This run uses the ASAP7 PDK with modified .lib files. The gates' delay, capacitance and power values were changed, so the results differ from those of the original ASAP7. The other PDK files (.lef, .gds, wire RC) are unchanged.

## src/rtl/mem_pkg.sv

```systemverilog
// Shared definitions for the memory access controller and the freeze logic:
// mem_state status codes and the controller FSM encoding.
package mem_pkg;

  localparam int unsigned MEM_STATE_W = 3;

  // Status codes published on mem_state; the freeze logic decodes these too.
  localparam logic [MEM_STATE_W-1:0] MEM_FREE  = 3'b000;
  localparam logic [MEM_STATE_W-1:0] MEM_STALL = 3'b111;
  localparam logic [MEM_STATE_W-1:0] MEM_DONE  = 3'b100;

  typedef enum logic [1:0] {
    ST_IDLE = 2'd0,
    ST_REQ  = 2'd1,
    ST_WAIT = 2'd2,
    ST_DONE = 2'd3
  } fsm_state_e;

  // Status code shown to the freeze logic while the FSM sits in state s.
  function automatic logic [MEM_STATE_W-1:0] state_code(input fsm_state_e s);
    case (s)
      ST_IDLE: return MEM_FREE;
      ST_DONE: return MEM_DONE;
      default: return MEM_STALL;
    endcase
  endfunction

endpackage

```

## src/rtl/mem_timeout_cnt.sv

```systemverilog
// Watchdog counter for the WAIT state. Cleared on entry to WAIT, counts each
// enabled cycle; expired_c is high in the enabled cycle that reaches TO_CYC.
module mem_timeout_cnt #(
  parameter int unsigned TO_CYC = 64
) (
  input  logic clk,
  input  logic rst,
  input  logic clr,
  input  logic en,
  output logic expired_c
);

  localparam int unsigned CW = $clog2(TO_CYC + 1);

  logic [CW-1:0] cnt_q;

  // Count WAIT cycles; hold at the limit so the counter never wraps.
  always_ff @(posedge clk) begin
    if (rst || clr) begin
      cnt_q <= '0;
    end else if (en && (cnt_q != CW'(TO_CYC))) begin
      cnt_q <= cnt_q + CW'(1);
    end
  end

  // The current WAIT cycle is the TO_CYC-th one (count is zero in the first).
  assign expired_c = en && (cnt_q == CW'(TO_CYC - 1));

endmodule

```

## src/rtl/mem_access_ctrl.sv

```systemverilog
// Memory access controller: runs the single-word request/ready handshake with
// external memory and publishes the mem_state code consumed by the freeze logic.
// Optional watchdog on WAIT enabled by defining MEM_TIMEOUT_EN.
module mem_access_ctrl
  import mem_pkg::*;
#(
  parameter int unsigned AW     = 32,
  parameter int unsigned DW     = 32,
  parameter int unsigned TO_CYC = 64
) (
  input  logic                   clk,
  input  logic                   rst,
  input  logic                   cpu_rd,
  input  logic                   cpu_wr,
  input  logic [AW-1:0]          cpu_addr,
  input  logic [DW-1:0]          cpu_wdata,
  output logic [DW-1:0]          cpu_rdata,
  output logic [MEM_STATE_W-1:0] mem_state,
  output logic                   mem_err,
  output logic                   mem_req,
  output logic                   mem_we,
  output logic [AW-1:0]          mem_addr,
  output logic [DW-1:0]          mem_wdata,
  input  logic [DW-1:0]          mem_rdata,
  input  logic                   mem_ready
);

  fsm_state_e              state_q;
  fsm_state_e              state_d;
  logic [MEM_STATE_W-1:0]  mem_state_d;
  logic                    mem_req_d;
  logic                    mem_we_d;
  logic [AW-1:0]           mem_addr_d;
  logic [DW-1:0]           mem_wdata_d;
  logic [DW-1:0]           cpu_rdata_d;
  logic                    mem_err_d;
  logic                    to_expired_c;

`ifdef MEM_TIMEOUT_EN
  logic cnt_clr_c;
  logic cnt_en_c;

  // Counter restarts while in REQ so it reads zero in the first WAIT cycle.
  assign cnt_clr_c = (state_q == ST_REQ);
  assign cnt_en_c  = (state_q == ST_WAIT);

  mem_timeout_cnt #(
    .TO_CYC (TO_CYC)
  ) u_timeout (
    .clk       (clk),
    .rst       (rst),
    .clr       (cnt_clr_c),
    .en        (cnt_en_c),
    .expired_c (to_expired_c)
  );
`else
  // Watchdog absent: WAIT lasts until memory answers.
  localparam int unsigned unused_to_cyc = TO_CYC;
  assign to_expired_c = 1'b0;
`endif

  // Next-state and next-output logic; outputs follow the state being entered.
  always_comb begin
    state_d     = state_q;
    mem_we_d    = mem_we;
    mem_addr_d  = mem_addr;
    mem_wdata_d = mem_wdata;
    cpu_rdata_d = cpu_rdata;
    mem_err_d   = mem_err;

    case (state_q)
      ST_IDLE: begin
        if (cpu_rd || cpu_wr) begin
          state_d     = ST_REQ;
          mem_addr_d  = cpu_addr;
          mem_wdata_d = cpu_wdata;
          // A simultaneous read and write proceeds as a write and is flagged.
          mem_we_d    = cpu_wr;
          if (cpu_rd && cpu_wr) begin
            mem_err_d = 1'b1;
          end
        end
      end
      ST_REQ: begin
        state_d = ST_WAIT;
      end
      ST_WAIT: begin
        // A ready on the same edge as the watchdog limit is a clean completion.
        if (mem_ready) begin
          if (!mem_we) begin
            cpu_rdata_d = mem_rdata;
          end
          state_d = ST_DONE;
        end else if (to_expired_c) begin
          mem_err_d = 1'b1;
          state_d   = ST_DONE;
        end
      end
      ST_DONE: begin
        state_d = ST_IDLE;
      end
      default: begin
        state_d = ST_IDLE;
      end
    endcase

    mem_req_d   = (state_d == ST_REQ);
    mem_state_d = state_code(state_d);
  end

  // State and output registers; reset discards any in-flight response.
  always_ff @(posedge clk) begin
    if (rst) begin
      state_q   <= ST_IDLE;
      mem_state <= MEM_FREE;
      mem_req   <= 1'b0;
      mem_we    <= 1'b0;
      mem_addr  <= '0;
      mem_wdata <= '0;
      cpu_rdata <= '0;
      mem_err   <= 1'b0;
    end else begin
      state_q   <= state_d;
      mem_state <= mem_state_d;
      mem_req   <= mem_req_d;
      mem_we    <= mem_we_d;
      mem_addr  <= mem_addr_d;
      mem_wdata <= mem_wdata_d;
      cpu_rdata <= cpu_rdata_d;
      mem_err   <= mem_err_d;
    end
  end

endmodule
```

## config.mk

```make
export PLATFORM = asap7
export DESIGN_NAME = mem_access_ctrl
export DESIGN_NICKNAME = d
export VERILOG_FILES = /design/src/rtl/mem_pkg.sv /design/src/rtl/mem_timeout_cnt.sv /design/src/rtl/mem_access_ctrl.sv
export SDC_FILE = /design/constraint.sdc
export NUM_CORES = 1
export LEC_CHECK = 0
export BUFFER_PORTS_ARGS = -buffer_cell BUFx4_ASAP7_75t_R
export CORE_MARGIN = 1
export CORE_UTILIZATION = 52
export CORNER = TC
export CTS_BUF_LIST = BUFx8_ASAP7_75t_R
export DETAILED_ROUTE_END_ITERATION = 8
export PLACE_DENSITY = 0.9
export SYNTH_ARGS = -nofsm -noshare
export SYNTH_HDL_FRONTEND = slang
export SYNTH_SLANG_ARGS = --single-unit
export TC_NLDM_LIB_FILES = /design/modified/asap7sc7p5t_AO_RVT_TT_nldm_211120.lib /design/modified/asap7sc7p5t_INVBUF_RVT_TT_nldm_220122.lib /design/modified/asap7sc7p5t_OA_RVT_TT_nldm_211120.lib /design/modified/asap7sc7p5t_SIMPLE_RVT_TT_nldm_211120.lib /design/modified/asap7sc7p5t_SEQ_RVT_TT_nldm_220123.lib
```

## constraint.sdc

```tcl
# times in ps, capacitances in fF
create_clock -name clk -period 230 [get_ports clk]
set_input_delay 11.5 -clock clk [delete_from_list [all_inputs] [get_ports clk]]
set_output_delay 11.5 -clock clk [all_outputs]
set_load 10 [all_outputs]
```

## asap7_excerpts/config.mk

```make
# From asap7/config.mk (excerpt)
# A value set with ?= is a default, which the design's own settings replace.
export DONT_USE_CELLS          = *x1p*_ASAP7* *xp*_ASAP7*
export DONT_USE_CELLS          += SDF* ICG*
export PLACE_DENSITY ?= 0.60
export MIN_ROUTING_LAYER       ?= M2
export MIN_CLK_ROUTING_LAYER   ?= M4
export MAX_ROUTING_LAYER       ?= M7
```

## asap7_excerpts/tech.lef

```lef
# From asap7/lef/asap7_tech_1x_201209.lef (excerpt)
LAYER M1
  TYPE ROUTING ;
  DIRECTION VERTICAL ;
  PITCH 0.036 ;
  WIDTH 0.018 ;
END M1
LAYER M2
  TYPE ROUTING ;
  DIRECTION HORIZONTAL ;
  WIDTH 0.018 ;
  PITCH 0.045 0.036 ;
END M2
LAYER M3
  TYPE ROUTING ;
  DIRECTION VERTICAL ;
  PITCH 0.036 ;
  WIDTH 0.018 ;
END M3
LAYER M4
  TYPE ROUTING ;
  DIRECTION HORIZONTAL ;
  PITCH 0.048 ;
  WIDTH 0.024 ;
END M4
LAYER M5
  TYPE ROUTING ;
  DIRECTION VERTICAL ;
  PITCH 0.048 ;
  WIDTH 0.024 ;
END M5
LAYER M6
  TYPE ROUTING ;
  DIRECTION HORIZONTAL ;
  PITCH 0.064 ;
  WIDTH 0.032 ;
END M6
LAYER M7
  TYPE ROUTING ;
  DIRECTION VERTICAL ;
  PITCH 0.064 ;
  WIDTH 0.032 ;
  TYPE ROUTING ;
  DIRECTION VERTICAL ;
END M7
# From asap7/lef/asap7sc7p5t_28_R_1x_220121a.lef (excerpt)
SITE asap7sc7p5t
  CLASS CORE ;
  SIZE 0.054 BY 0.270 ;
END asap7sc7p5t
```

## asap7_excerpts/setRC.tcl

```tcl
# From asap7/setRC.tcl (excerpt)
# Resistance in kohm and capacitance in fF, per um of wire. Final timing uses extracted values instead.
set_layer_rc -layer M2 -resistance 4.62311E-02 -capacitance 1.84542E-01
set_layer_rc -layer M3 -resistance 3.63251E-02 -capacitance 1.53955E-01
set_layer_rc -layer M4 -resistance 2.03083E-02 -capacitance 1.89434E-01
set_layer_rc -layer M5 -resistance 1.93005E-02 -capacitance 1.71593E-01
set_layer_rc -layer M6 -resistance 1.18619E-02 -capacitance 1.76146E-01
set_layer_rc -layer M7 -resistance 1.25311E-02 -capacitance 1.47030E-01
set_wire_rc -signal -resistance 3.23151E-02 -capacitance 1.73323E-01
set_wire_rc -clock -resistance 5.13971E-02 -capacitance 1.44549E-01
```

## asap7_excerpts/modified/cells.lib

```liberty
/* modified .lib (not the original values) */
/* An excerpt, not the whole library; the values are the modified ones that the flow read. Cells:
   for some kinds of gate, the type with the most total area after synthesis (run 1). It also covers
   part of the worst setup path after layout (run 1). Delay tables are given for some arcs of that
   path, cut to the rows and columns near its slews and loads. Where several tables fit an arc's
   edges, the slowest sets its delay; tables that set no delay on this path are left out. The other
   tables are samples, cut to their first index points. Units and nominal conditions, the same in
   each file, are given once. Everything else is left out. */
/* /design/modified/asap7sc7p5t_AO_RVT_TT_nldm_211120.lib (modified) */
library (asap7sc7p5t_AO_RVT_TT_nldm_211120) {
  delay_model : table_lookup;
  capacitive_load_unit (1,ff);
  leakage_power_unit : "1pW";
  time_unit : "1ps";
  voltage_unit : "1V";
  input_threshold_pct_fall : 50;
  input_threshold_pct_rise : 50;
  nom_voltage : 0.7;
  output_threshold_pct_fall : 50;
  output_threshold_pct_rise : 50;
  slew_lower_threshold_pct_fall : 10;
  slew_lower_threshold_pct_rise : 10;
  slew_upper_threshold_pct_fall : 90;
  slew_upper_threshold_pct_rise : 90;
  lu_table_template (delay_template_7x7_x1) {
    variable_1 : input_net_transition;
    variable_2 : total_output_net_capacitance;
  }
  cell (AO21x1_ASAP7_75t_R) {
    area : 0.08748;
    leakage_power () {
      value : 103.133;
    }
    pin (Y) {
      direction : output;
      function : "(A1 * A2) + (B)";
      max_capacitance : 46.08;
      timing () {
        related_pin : "A1";
        timing_sense : positive_unate;
        timing_type : combinational;
        cell_rise (delay_template_7x7_x1) {
          index_1 ("5, 10");
          index_2 ("0.72, 1.44, 2.88");
          values ( \
            "11.2751, 13.4881, 17.5094", \
            "12.0243, 14.2362, 18.2538" \
          );
        }
      }
    }
    pin (A1) {
      direction : input;
      capacitance : 0.606067;
    }
    pin (A2) {
      direction : input;
      capacitance : 0.621322;
    }
    pin (B) {
      direction : input;
      capacitance : 0.622103;
    }
  }
}
/* /design/modified/asap7sc7p5t_INVBUF_RVT_TT_nldm_220122.lib (modified) */
library (asap7sc7p5t_INVBUF_RVT_TT_nldm_211120) {
  lu_table_template (delay_template_7x7_x1) {
    variable_1 : input_net_transition;
    variable_2 : total_output_net_capacitance;
  }
  power_lut_template (power_template_7x7_x1) {
    variable_1 : input_transition_time;
    variable_2 : total_output_net_capacitance;
  }
  cell (BUFx2_ASAP7_75t_R) {
    area : 0.0729;
    leakage_power () {
      value : 66.8487;
    }
    pin (Y) {
      direction : output;
      function : "A";
      max_capacitance : 92.16;
      internal_power () {
        related_pin : "A";
        rise_power (power_template_7x7_x1) {
          index_1 ("5, 10");
          index_2 ("1.44, 2.88, 5.76");
          values ( \
            "0.213765, 0.223988, 0.233219", \
            "0.209282, 0.218656, 0.22911" \
          );
        }
      }
    }
    pin (A) {
      direction : input;
      capacitance : 0.42208;
    }
  }
  cell (BUFx3_ASAP7_75t_R) {
    area : 0.08748;
    pin (Y) {
      direction : output;
      function : "A";
      max_capacitance : 92.16;
      timing () {
        related_pin : "A";
        timing_sense : positive_unate;
        timing_type : combinational;
        cell_fall (delay_template_7x7_x1) {
          index_1 ("10, 20, 40");
          index_2 ("23.04, 46.08");
          values ( \
            "27.9639, 44.0099", \
            "30.1836, 46.2127", \
            "34.3561, 50.358" \
          );
        }
      }
    }
    pin (A) {
      direction : input;
      capacitance : 0.497376;
    }
  }
  cell (INVx1_ASAP7_75t_R) {
    area : 0.04374;
    leakage_power () {
      value : 37.3459;
    }
    pin (Y) {
      direction : output;
      function : "!A";
      max_capacitance : 46.08;
      timing () {
        related_pin : "A";
        timing_sense : negative_unate;
        timing_type : combinational;
        cell_rise (delay_template_7x7_x1) {
          index_1 ("5, 10, 20");
          index_2 ("0.72, 1.44, 2.88");
          values ( \
            "4.3515, 6.19999, 9.81256", \
            "5.4806, 7.31802, 10.9071", \
            "7.30372, 9.61922, 13.3337" \
          );
        }
      }
    }
    pin (A) {
      direction : input;
      capacitance : 0.471145;
    }
  }
}
/* /design/modified/asap7sc7p5t_OA_RVT_TT_nldm_211120.lib (modified) */
library (asap7sc7p5t_OA_RVT_TT_nldm_211120) {
  lu_table_template (delay_template_7x7_x1) {
    variable_1 : input_net_transition;
    variable_2 : total_output_net_capacitance;
  }
  power_lut_template (power_template_7x7_x1) {
    variable_1 : input_transition_time;
    variable_2 : total_output_net_capacitance;
  }
  cell (OA211x2_ASAP7_75t_R) {
    area : 0.11664;
    leakage_power () {
      value : 126.757;
    }
    pin (Y) {
      direction : output;
      function : "(A1 * B * C) + (A2 * B * C)";
      max_capacitance : 92.16;
      timing () {
        related_pin : "B";
        timing_sense : positive_unate;
        timing_type : combinational;
        when : "(A1 * A2 * C)";
        cell_fall (delay_template_7x7_x1) {
          index_1 ("5, 10");
          index_2 ("1.44, 2.88");
          values ( \
            "35.4409, 39.4901", \
            "37.2038, 41.2869" \
          );
        }
      }
      timing () {
        related_pin : "C";
        timing_sense : positive_unate;
        timing_type : combinational;
        when : "(A1 * A2 * B)";
        cell_fall (delay_template_7x7_x1) {
          index_1 ("20, 40");
          index_2 ("1.44, 2.88");
          values ( \
            "42.525, 46.6399", \
            "50.2717, 54.3805" \
          );
        }
      }
      internal_power () {
        related_pin : "C";
        when : "(!A1 * A2 * B)";
        rise_power (power_template_7x7_x1) {
          index_1 ("5, 10");
          index_2 ("1.44, 2.88");
          values ( \
            "0.286448, 0.295857", \
            "0.283448, 0.293069" \
          );
        }
      }
    }
    pin (A1) {
      direction : input;
      capacitance : 0.444164;
    }
    pin (A2) {
      direction : input;
      capacitance : 0.470386;
    }
    pin (B) {
      direction : input;
      capacitance : 0.358369;
    }
    pin (C) {
      direction : input;
      capacitance : 0.368053;
    }
  }
}
/* /design/modified/asap7sc7p5t_SIMPLE_RVT_TT_nldm_211120.lib (modified) */
library (asap7sc7p5t_SIMPLE_RVT_TT_nldm_211120) {
  lu_table_template (delay_template_7x7_x1) {
    variable_1 : input_net_transition;
    variable_2 : total_output_net_capacitance;
  }
  cell (AND2x2_ASAP7_75t_R) {
    area : 0.08748;
    leakage_power () {
      value : 74.893;
    }
    pin (Y) {
      direction : output;
      function : "(A * B)";
      max_capacitance : 92.16;
      timing () {
        related_pin : "A";
        timing_sense : positive_unate;
        timing_type : combinational;
        cell_rise (delay_template_7x7_x1) {
          index_1 ("5, 10");
          index_2 ("1.44, 2.88");
          values ( \
            "18.0519, 21.3806", \
            "19.1771, 22.4958" \
          );
        }
      }
    }
    pin (A) {
      direction : input;
      capacitance : 0.396327;
    }
    pin (B) {
      direction : input;
      capacitance : 0.431584;
    }
  }
  cell (NAND2x1_ASAP7_75t_R) {
    area : 0.08748;
    leakage_power () {
      value : 43.793;
    }
    pin (Y) {
      direction : output;
      function : "(!A) + (!B)";
      max_capacitance : 46.08;
      timing () {
        related_pin : "A";
        timing_sense : negative_unate;
        timing_type : combinational;
        cell_rise (delay_template_7x7_x1) {
          index_1 ("5, 10, 20");
          index_2 ("0.72, 1.44, 2.88");
          values ( \
            "10.5846, 13.6081, 19.5053", \
            "12.3343, 15.4571, 21.3345", \
            "16.0657, 19.1296, 25.0799" \
          );
        }
      }
    }
    pin (A) {
      direction : input;
      capacitance : 0.792146;
    }
    pin (B) {
      direction : input;
      capacitance : 0.792265;
    }
  }
  cell (NOR2x1_ASAP7_75t_R) {
    area : 0.08748;
    leakage_power () {
      value : 42.6727;
    }
    pin (Y) {
      direction : output;
      function : "(!A * !B)";
      max_capacitance : 46.08;
      timing () {
        related_pin : "A";
        timing_sense : negative_unate;
        timing_type : combinational;
        cell_rise (delay_template_7x7_x1) {
          index_1 ("5, 10, 20");
          index_2 ("0.72, 1.44, 2.88");
          values ( \
            "6.83716, 8.90402, 12.9758", \
            "7.94484, 10.028, 14.1209", \
            "9.70351, 12.0216, 16.1364" \
          );
        }
      }
    }
    pin (A) {
      direction : input;
      capacitance : 0.771047;
    }
    pin (B) {
      direction : input;
      capacitance : 0.783229;
    }
  }
  cell (OR2x2_ASAP7_75t_R) {
    area : 0.08748;
    leakage_power () {
      value : 105.13;
    }
    pin (Y) {
      direction : output;
      function : "(A) + (B)";
      max_capacitance : 92.16;
      timing () {
        related_pin : "B";
        timing_sense : positive_unate;
        timing_type : combinational;
        cell_fall (delay_template_7x7_x1) {
          index_1 ("80, 160");
          index_2 ("1.44, 2.88, 5.76");
          values ( \
            "22.4937, 24.4544, 27.6454", \
            "28.6758, 30.8003, 34.1418" \
          );
        }
      }
    }
    pin (A) {
      direction : input;
      capacitance : 0.395239;
    }
    pin (B) {
      direction : input;
      capacitance : 0.406196;
    }
  }
  cell (XOR2x2_ASAP7_75t_R) {
    area : 0.16038;
    leakage_power () {
      value : 208.187;
    }
    pin (Y) {
      direction : output;
      function : "(A * !B) + (!A * B)";
      max_capacitance : 92.16;
      timing () {
        related_pin : "A";
        timing_sense : positive_unate;
        timing_type : combinational;
        when : "!B";
        cell_rise (delay_template_7x7_x1) {
          index_1 ("5, 10, 20");
          index_2 ("1.44, 2.88");
          values ( \
            "16.1261, 18.861", \
            "16.9706, 19.7037", \
            "18.5365, 21.2568" \
          );
        }
      }
    }
    pin (A) {
      direction : input;
      capacitance : 0.966879;
    }
    pin (B) {
      direction : input;
      capacitance : 1.02063;
    }
  }
}
/* /design/modified/asap7sc7p5t_SEQ_RVT_TT_nldm_220123.lib (modified) */
library (asap7sc7p5t_SEQ_RVT_TT_nldm_220123) {
  lu_table_template (delay_template_7x7) {
    variable_1 : input_net_transition;
    variable_2 : total_output_net_capacitance;
  }
  power_lut_template (passive_power_template_7x1) {
    variable_1 : input_transition_time;
  }
  cell (DFFHQNx1_ASAP7_75t_R) {
    area : 0.2916;
    leakage_power () {
      value : 211.358;
    }
    pin (QN) {
      direction : output;
      function : "IQN";
      max_capacitance : 46.08;
      timing () {
        related_pin : "CLK";
        timing_sense : non_unate;
        timing_type : rising_edge;
        cell_fall (delay_template_7x7) {
          index_1 ("5, 10, 20");
          index_2 ("2.88, 5.76");
          values ( \
            "61.3027, 74.226", \
            "63.1104, 76.0342", \
            "66.5125, 79.4395" \
          );
        }
      }
    }
    pin (CLK) {
      direction : input;
      capacitance : 0.427262;
      internal_power () {
        when : "(!D * !QN)";
        fall_power (passive_power_template_7x1) {
          index_1 ("5, 10");
          values ( \
            "0.923878, 0.918352" \
          );
        }
      }
    }
    pin (D) {
      direction : input;
      capacitance : 0.50294;
    }
    ff (IQN,IQNN) {
      clocked_on : "CLK";
      next_state : "!D";
    }
  }
}
```

Results with the modified .lib:
# == Use of the excerpt's cells after synthesis (run 1) ==
# synth_cell_usage
cell,count,area_um2
DFFHQNx1,103,30.035
OA211x2,97,11.314
BUFx2,99,7.217
OR2x2,66,5.774
INVx1,106,4.636
BUFx3,31,2.712
AND2x2,2,0.175
AO21x1,2,0.175
NAND2x1,2,0.175
XOR2x2,1,0.160
NOR2x1,1,0.087
types not in the excerpt (9),44,4.753
all cells,554,67.214

# == Worst setup path after layout (run 1), arc by arc ==
# With extracted wires. A load is pins plus wire; the timer also models wire resistance, so a delay can differ from the table's value at that load.
# layout_path_start
path_kind,reg-to-reg
launch_clock_arrival_ps,32.1
# layout_arcs
cell,pins,edges,wire_delay_in_ps,input_slew_ps,output_load_fF,cell_delay_ps,out_arrival_ps
DFFHQNx1,CLK to QN,rise to fall,0.0,11.0,2.99,63.9,96.0
OA211x2,C to Y,fall to fall,0.2,37.5,1.12,48.4,144.5
BUFx3,A to Y,fall to fall,0.1,14.3,28.01,20.3,164.8
OR2x2,B to Y,fall to fall,26.5,91.4,0.39,21.9,213.3
OA211x2,B to Y,fall to fall,0.0,5.8,0.59,33.3,246.7
# layout_path_end
t_arrival_ps,246.7
required_ps,255.9
setup_slack_ps,9.2

Results with the modified .lib:
==> results.ini, run 1 <==
[run_status]
outcome = complete, no violations

[synth]
synth_seq_area_share_pct = 44.7
yosysMostFrequentCell = INVx1
postSynthAreaPerCell_sq_um = 0.121
synth.distinct_cells = 20
synthTopCellsByCount = INVx1 (106), DFFHQNx1 (103), BUFx2 (99), OA211x2 (97), OR2x2 (66)
synth_seq_cells = 103
synthArstFlopShare_pct = 0
yosys_warnings = 1
synthesis.nets = 655
synthFlopType = DFFHQNx1
netlist_area_sq_um = 67.2
netlist_instances = 554
synth_top_area_share_pct = 44.7
synthTopCellsByArea = DFFHQNx1 (45%), OA211x2 (17%), BUFx2 (11%)
synth_top_cell_by_area = DFFHQNx1

[global_routing]
overflow = 0
grt_max_degree = 70
grt_first_pass_wirelength_um = 2230
top_usage_layer = M2
track_usage_pct = 9.72
m4_usage_pct = 5.77
use_m3_pct = 17.5
grt.m2_usage_pct = 20.6
grt_pass1_vias = 4622

[sta]
fmax_mhz = 4530
relSlewSlack_pct = 62.5
hold_viol_final = 0
grt_setup_unrepaired = no
min_period_ps = 221
fin_crit_sh_pct = 96.0
final_max_slew_viol_count = 0
tightestPinTransition_ps = 120
setup-violations-final = 0
fin_skew_ps = 1.37
final.setup.tns_ps = 0

[detailed_routing]
viasPerCell = 6.56
via_count = 4798
drc_errors = 0
ant_nets = 0
wl_um = 1420
drtIter0Drc = 112
wire_per_inst_um = 1.94
dr.pass1.iters = 3

[worst_setup_path]
critPathMaxFanout = 52
reg2reg_slack_ps = 9
critPathArrivalTime_ps = 247
crit_required_ps = 256
critPathCaptureType = flip-flop
start_kind = flip-flop
crit_type = reg2reg

[floorplan]
fp.dieArea_sq_um = 179
floorplan.initialDensity_pct = 53.5
coreArea_sq_um = 126
rows = 41
die_h_um = 13.4
die_width_um = 13.4
pin_count = 203

[min_path]
hold_path.class = in2reg

[layout]
finalNonFillerCells = 731
multi_input_area_sq_um = 22.0
regArea_sq_um = 30.0
area_growth_pct = 23.2
diodes = 0
n_fill_cell = 592
nNetsFinal = 748
drive_gt1_share_pct = 61.2
fin_area_sq_um = 82.8

[place]
port_buffers = 202
placedInstanceArea_sq_um = 80.7
hpwl_um = 1060
routabilityCongestion = 0.573
placed_cells = 714

[clocking]
clock-sinks = 103
cts-root-buf = BUFx8
cts_max_path_buffers = 2
numCtsBuffers = 9
clkLatencyLatePin_ps = 32
cts_setup_buffers = 0
htreeDepth = 3
cts_tree = done
path_clk_slew_ps = 11

[pwr]
intPower_uw = 1740
p_clk_share_pct = 13.8
power_density_nw_per_um2 = 28700
p_seq_share_pct = 45.8
p_leak_uw = 0.0563
p_sw_uw = 634
p_comb_share_pct = 40.4
total_power_uw = 2380
peakVddDrop_uv = 9930
switching_share_pct = 26.7

[run]
cap_violations = 0

-- timing repair --
action	CTS	global route
hold buffers	4	0
resized for setup	0	0
hold endpoints to repair	2	0
-- critical path, stage by stage (launching register included) --
cell	delay, ps
DFFHQNx1	64
OA211x2	48
BUFx3	20
OR2x2	22
OA211x2	33
-- layout by cell type, fill, tap and decap left out --
cell / netlist / final
BUFx6f: 4 / 2
AND4x1: 1 / 1
DFFHQNx1: 103 / 103
OR4x1: 31 / 31
AND3x1: 1 / 1
AND2x2: 2 / 2
BUFx4: 0 / 202
OA21x2: 2 / 2
OA211x2: 97 / 97
NAND2x1: 2 / 2
XOR2x2: 1 / 1
AO21x1: 2 / 2
INVx4: 0 / 1
OAI21x1: 2 / 2
INVx1: 106 / 107
NOR2x1: 1 / 1
BUFx8: 0 / 9
INVx2: 0 / 2
BUFx3: 31 / 8
OR5x1: 1 / 1
BUFx2: 99 / 4
OR2x2: 66 / 66
AOI21x1: 1 / 1
AND2x4: 1 / 1
-- sequential cells by signal (all words and copies together), names as in the netlist --
register and flops:
mem_addr 32, cpu_rdata 32, mem_state 2, mem_we 1
mem_wdata 32, mem_err 1, mem_req 1, state_q 2
-- path summary, 6_finish.rpt --
kind,start,depth (start not counted),endpoint
min,rst,4,cpu_rdata[10]
max reg2reg,state_q[1],4,mem_wdata[21]
min reg2reg,cpu_rdata[10],2,cpu_rdata[10]
max,state_q[1],4,mem_wdata[21]
-- metrics by stage --
| step | worst slack, ps | hold slack, ps | util (%) |
|---|---|---|---|
| after floorplan | 28.4 | 3.95 | - |
| after global placement | 31.3 | 19.3 | 64.3 |
| after detailed placement | 27.2 | 19.5 | 64.3 |
| after CTS | 24.9 | 4.99 | 66.0 |
| after global routing | 8.69 | 4.48 | 66.0 |
| final | 9.16 | 5.86 | 66.0 |
-- cell families after synthesis --
logic type      count (synthesis)  share of synthesized area, %
buf+inv                       240                          22.5
simple gates                  106                          14.6
compound gates                104                          17.9
flops                         103                          44.7
xor+xnor                        1                         0.239
-- power groups by stage --
stage / Sequential, uW / Clock (uW) / Combinational [uW]
3_3_place_gp: 1110 / 0 / 952
2_1_floorplan: 1110 / 0 / 830
4_1_cts: 1090 / 328 / 964
5_1_grt: 1090 / 345 / 988
3_5_place_dp: 1110 / 0 / 960
6_report: 1090 / 327 / 961
-- routing by layer --
layer	share of wire, %	vias up	wire, um
M1	-	1877	-
M2	36	2436	508
M3	43	377	611
M4	15	108	206
M5	6.4	0	90
M6	0	0	0
M7	0	-	0
-- layout make-up --
class	instances	area share, %
multi-input combinational	211	26.6
inverter	106	5.60
tap	82	2.89
clock inverter	4	0.299
sequential	103	36.3
clock buffer	9	1.90
timing repair buffer	216	26.4
Power figures use the tool's default switching activity.
==> inputs of run 2 (changes only) <==
==> constraint.sdc (replaced) <==
# times in ps, capacitances in fF
create_clock -name clk -period 240 [get_ports clk]
set_input_delay 12 -clock clk [delete_from_list [all_inputs] [get_ports clk]]
set_output_delay 12 -clock clk [all_outputs]
set_load 10 [all_outputs]
Results with the modified .lib:
==> results.ini, run 2 (same netlist as run 1, synthesis figures left out) <==
[global_routing]
grt_max_degree = 70  ; unchanged
overflow = 0  ; unchanged
track_usage_pct = 9.61  ; -0.10 points
grt_pass1_vias = 4645  ; +0.50%
grt_first_pass_wirelength_um = 2200  ; -1.3%

[clocking]
numCtsBuffers = 9  ; unchanged
cts_tree = done
clock-sinks = 103  ; unchanged
path_clk_slew_ps = 12  ; about the same
cts_max_path_buffers = 2  ; unchanged
cts-root-buf = BUFx8
htreeDepth = 3  ; unchanged
cts_setup_buffers = 0  ; unchanged
clkLatencyLatePin_ps = 33  ; about the same

[place]
routabilityCongestion = 0.571  ; -0.35%
placed_cells = 713  ; -0.14%
hpwl_um = 1080  ; +1.5%
port_buffers = 202  ; unchanged
placedInstanceArea_sq_um = 80.7  ; about the same

[worst_setup_path]
critPathMaxFanout = 64  ; +23%
crit_required_ps = 267  ; +11 ps
critPathCaptureType = flip-flop
crit_type = reg2reg
critPathLaunch = state_q[1]
rr_startpoint = state_q[1]
critPathArrivalTime_ps = 249  ; +2 ps
start_kind = flip-flop

[sta]
final_max_slew_viol_count = 0  ; unchanged
final.setup.tns_ps = 0  ; unchanged
setup-violations-final = 0  ; unchanged
relSlewSlack_pct = 63.5  ; +1.0 points
tightestPinTransition_ps = 117  ; -3.24 ps
fin_crit_sh_pct = 92.3  ; -3.7 points
min_period_ps = 222  ; +0.774 ps
grt_setup_unrepaired = no
hold_viol_final = 0  ; unchanged
fin_skew_ps = 1.81  ; +0.440 ps
fmax_mhz = 4510  ; -0.35%

[min_path]
worstHoldStart = rst
hold_path.class = in2reg

[pwr]
p_leak_uw = 0.0566  ; +0.49%
peakVddDrop_uv = 9560  ; -3.7%
power_density_nw_per_um2 = 27700  ; -3.5%

[floorplan]
floorplan.initialDensity_pct = 53.5  ; unchanged
fp.dieArea_sq_um = 179  ; unchanged
rows = 41  ; unchanged
pin_count = 203  ; unchanged
die_h_um = 13.4  ; unchanged
coreArea_sq_um = 126  ; unchanged
die_width_um = 13.4  ; unchanged

[detailed_routing]
wl_m3_um = 638  ; +4.4%
drtIter0Drc = 96  ; -14%
drc_errors = 0  ; unchanged
routed-wl-m4_um = 212  ; +2.9%
m2_length_um = 492  ; -3.1%
dr.pass1.iters = 4  ; +1
ant_nets = 0  ; unchanged
viasPerCell = 6.63  ; +1.1%
via_count = 4862  ; +1.3%
wl_um = 1430  ; +1.1%
wire_per_inst_um = 1.95  ; +0.78%

[run_status]
outcome = complete, no violations

[layout]
finalNonFillerCells = 733  ; +0.27%
drive_gt1_share_pct = 61.4  ; +0.27 points
layout.cells.most_common_list = BUFx4 (202), INVx1 (106), DFFHQNx1 (103)
n_fill_cell = 615  ; +3.9%
fin_util_pct = 66.2  ; +0.23 points
nNetsFinal = 747  ; -0.13%
final_common_cell = BUFx4
diodes = 0  ; unchanged
fin_area_sq_um = 83.1  ; +0.35%
area_growth_pct = 23.6
reg_top3 = cpu_rdata x32, mem_addr x32, mem_wdata x32

[run]
cap_violations = 0  ; unchanged

## run 2: cell count changes in the layout (fill, tap and decap cells not counted)
cell / before / now
BUFx3: 8 / 6
BUFx6f: 2 / 3
INVx1: 107 / 106
INVx3: 0 / 2
INVx5: 0 / 1
INVx6: 0 / 1
## run 2: timing repair
item	4_1_cts	5_1_grt
hold buffers	4	0
endpoints found under the hold margin	2	0
resized for setup	0	0
## run 2: path summary, 6_finish.rpt
| path | to | slack, ps | cells after the start |
|---|---|---|---|
| worst min-delay path | cpu_rdata[10] | 5 | 4 |
| worst max register to register | mem_wdata[8] | 18 | 5 |
| worst max-delay path | mem_wdata[8] | 18 | 5 |
| worst min register to register | cpu_rdata[10] | 58 | 2 |
## run 2: layout make-up
class	count	area (sq um)	area share, %
sequential	103	30.0	36.1
multi-input combinational	211	22.0	26.5
timing repair buffer	215	21.9	26.3
inverter	106	4.64	5.58
tap	82	2.39	2.88
clock buffer	9	1.57	1.89
clock inverter	7	0.569	0.684
## run 2: through the flow
stage / setup WS [ps] / total power, uW / hold slack, ps
6_report: 18.4 / 2300 / 5.49
5_1_grt: 20.8 / 2350 / 3.21
4_1_cts: 36.4 / 2310 / 4.74
3_5_place_dp: 35.7 / 1990 / 20.9
3_3_place_gp: 38.3 / 1980 / 19.9
2_1_floorplan: 38.4 / 1860 / 4.45
## run 2: where the power goes
| part | leakage (uW) | internal (uW) | switching (uW) | total (uW) |
|---|---|---|---|---|
| combinational | 0.0337 | 477 | 444 | 921 |
| clock | 0.00152 | 178 | 160 | 338 |
| sequential | 0.0213 | 1030 | 17.3 | 1040 |
## run 2: worst max-delay path: stages, from the launching register on
cell,delay [ps]
DFFHQNx1,53
BUFx3,28
AND2x4,27
OAI21x1,12
BUFx6f,16
OA211x2,52
## run 2: routing by layer
| layer | up-vias | GRT usage [%] | part of all wire [%] |
|---|---|---|---|
| M7 | - | 0 | 0 |
| M4 | 114 | 5.95 | 15 |
| M3 | 411 | 17.7 | 45 |
| M2 | 2457 | 19.5 | 34 |
| M6 | 0 | 0 | 0 |
| M5 | 2 | 4.59 | 6.1 |
| M1 | 1878 | - | - |
==> inputs of run 3 (changes only) <==
--- a/config.mk
+++ b/config.mk
@@ -7,11 +7,12 @@
 export LEC_CHECK = 0
 export BUFFER_PORTS_ARGS = -buffer_cell BUFx4_ASAP7_75t_R
 export CORE_MARGIN = 1
-export CORE_UTILIZATION = 52
+export CORE_UTILIZATION = 35
 export CORNER = TC
 export CTS_BUF_LIST = BUFx8_ASAP7_75t_R
 export DETAILED_ROUTE_END_ITERATION = 8
-export PLACE_DENSITY = 0.9
+export PLACE_DENSITY = 0.67
+export SKIP_LAST_GASP = 1
 export SYNTH_ARGS = -nofsm -noshare
 export SYNTH_HDL_FRONTEND = slang
 export SYNTH_SLANG_ARGS = --single-unit
Results with the modified .lib:
==> results.ini, run 3 (same netlist as run 1, synthesis figures left out) <==
[run_status]
outcome = complete, no violations

[worst_setup_path]
slowest_delay_ps = 60  ; +6 ps
crit_required_ps = 266  ; about the same
critPathLaunch = state_q[1]
worst_r2r_endpoint = mem_wdata[31]
crit_cells = 5  ; unchanged
worstSetupEndpoint = mem_wdata[31]
crit_type = reg2reg
crit_path_cell_trace = BUFx3 -> AND2x4 -> OAI21x1 -> BUFx6f -> OA211x2
critPathBufInv = 2  ; unchanged
cpLargestDelayFamily = compound AO/OA/AOI/OAI gates
start_kind = flip-flop
ff2ff_path_depth = 5  ; unchanged
reg2reg_slack_ps = 16  ; -2 ps
critPathArrivalTime_ps = 250  ; about the same
critPathCaptureType = flip-flop
critPathMaxFanout = 64  ; unchanged
rr_startpoint = state_q[1]
critPathSlowestCell = DFFHQNx1

[sta]
tightestPinTransition_ps = 120  ; +3.33 ps
final_max_slew_viol_count = 0  ; unchanged
min_period_ps = 224  ; +1.89 ps
fin_skew_ps = 1.83  ; +0.0203 ps
relSlewSlack_pct = 62.5  ; -1.0 points
final.setup.tns_ps = 0  ; unchanged
setup-violations-final = 0  ; unchanged
fmax_mhz = 4470  ; -0.85%
fin_crit_sh_pct = 93.1  ; +0.79 points
hold_viol_final = 0  ; unchanged
grt_setup_unrepaired = no

[place]
port_buffers = 202  ; unchanged
routabilityCongestion = 0.555  ; -2.8%
placed_cells = 734  ; +2.9%
hpwl_um = 1090  ; +1.2%

[layout]
fin_util_pct = 43.9  ; -22 points
drive_gt1_share_pct = 61.3  ; -0.094 points
finalNonFillerCells = 754  ; +2.9%
nNetsFinal = 748  ; +0.13%
diodes = 0  ; unchanged
reg_top3 = cpu_rdata x32, mem_addr x32, mem_wdata x32
final_common_cell = BUFx4
layout.cells.most_common_list = BUFx4 (202), INVx1 (107), DFFHQNx1 (103)
n_fill_cell = 958  ; +56%
area_growth_pct = 24.5

[clocking]
cts_max_path_buffers = 2  ; unchanged
numCtsBuffers = 9  ; unchanged
cts_setup_buffers = 0  ; unchanged
cts-root-buf = BUFx8
path_clk_slew_ps = 12  ; about the same
cts_tree = done
clock-sinks = 103  ; unchanged
htreeDepth = 3  ; unchanged
clkLatencyLatePin_ps = 33  ; about the same

[detailed_routing]
viasPerCell = 6.20  ; -6.5%
wire_per_inst_um = 1.95  ; about the same
drc_errors = 0  ; unchanged
wl_um = 1470  ; +2.9%
ant_nets = 0  ; unchanged
drtIter0Drc = 89  ; -7.3%
via_count = 4674  ; -3.9%
dr.pass1.iters = 3  ; -1

[global_routing]
grt_pass1_vias = 4762  ; +2.5%
use_m3_pct = 12.7  ; -5.1 points
m4_usage_pct = 4.74  ; -1.2 points
grt_max_degree = 65  ; -7.1%
top_usage_layer = M2
grt.m2_usage_pct = 14.9  ; -4.6 points
overflow = 0  ; unchanged
track_usage_pct = 7.14  ; -2.5 points
grt_first_pass_wirelength_um = 2280  ; +3.4%

[floorplan]
die_width_um = 15.9  ; +19%
die_h_um = 15.9  ; +19%
rows = 51  ; +24%
coreArea_sq_um = 190  ; +52%
fp.dieArea_sq_um = 251  ; +41%
floorplan.initialDensity_pct = 35.3  ; -18 points
pin_count = 203  ; unchanged

[run]
cap_violations = 0  ; unchanged

[min_path]
whs_path_depth = 4  ; unchanged
hold_path.class = in2reg

[pwr]
p_leak_uw = 0.0565  ; -0.12%
power_density_nw_per_um2 = 27500  ; -0.65%
peakVddDrop_uv = 5280  ; -45%

-- run 3: changes by cell type in the layout (fill, tap and decap cells not counted), sizes merged --
cell,before,now
BUF,224,225
-- run 3: tightest hold or removal path, stage by stage --
cell and delay, ps:
BUFx2 9, BUFx4 14, OR2x2 9, OAI21x1 7
-- run 3: worst min path at each step --
stage,startpoint,to,slack [ps]
after floorplan,rst,mem_we,4
after global placement,rst,mem_we,20
after detailed placement,rst,mem_we,20
after CTS,rst,cpu_rdata[10],4
after global routing,rst,cpu_rdata[10],5
final,rst,cpu_rdata[10],6
-- run 3: per-stage QoR --
step | setup slack (ps) | instance area, sq um | total power (uW) | hold slack [ps]
after floorplan | 38.4 | 67.2 | 1860 | 4.45
after global placement | 42.4 | 81.2 | 1980 | 19.9
after detailed placement | 40.4 | 81.2 | 1990 | 20.3
after CTS | 43.2 | 83.7 | 2320 | 4.09
after global routing | 10.6 | 83.7 | 2360 | 4.78
final | 16.5 | 83.7 | 2300 | 5.98
-- run 3: repair_timing --
item	in CTS	in global routing
hold buffers	4	0
endpoints found under the hold margin	2	0
resized for setup	0	0
-- run 3: power breakdown --
group          internal, uW  switching (uW)  total [uW]  leakage, uW
combinational           477             443         920       0.0337
sequential             1030            16.8        1040       0.0213
clock                   179             161         340      0.00152
-- run 3: cell type report --
type	count	area (sq um)	area share (%)
Inverter	106	4.64	5.54
Multi-Input combinational cell	211	22.0	26.3
Sequential cell	103	30.0	35.9
Clock inverter	7	0.569	0.680
Tap cell	102	2.97	3.56
Timing Repair Buffer	216	21.8	26.1
Clock buffer	9	1.57	1.88
-- run 3: layer usage --
layer / vias to the layer above / routed length, um
M1: 1880 / -
M2: 2362 / 545
M7: - / 0
M5: 0 / 106
M6: 0 / 0
M4: 115 / 198
M3: 317 / 622
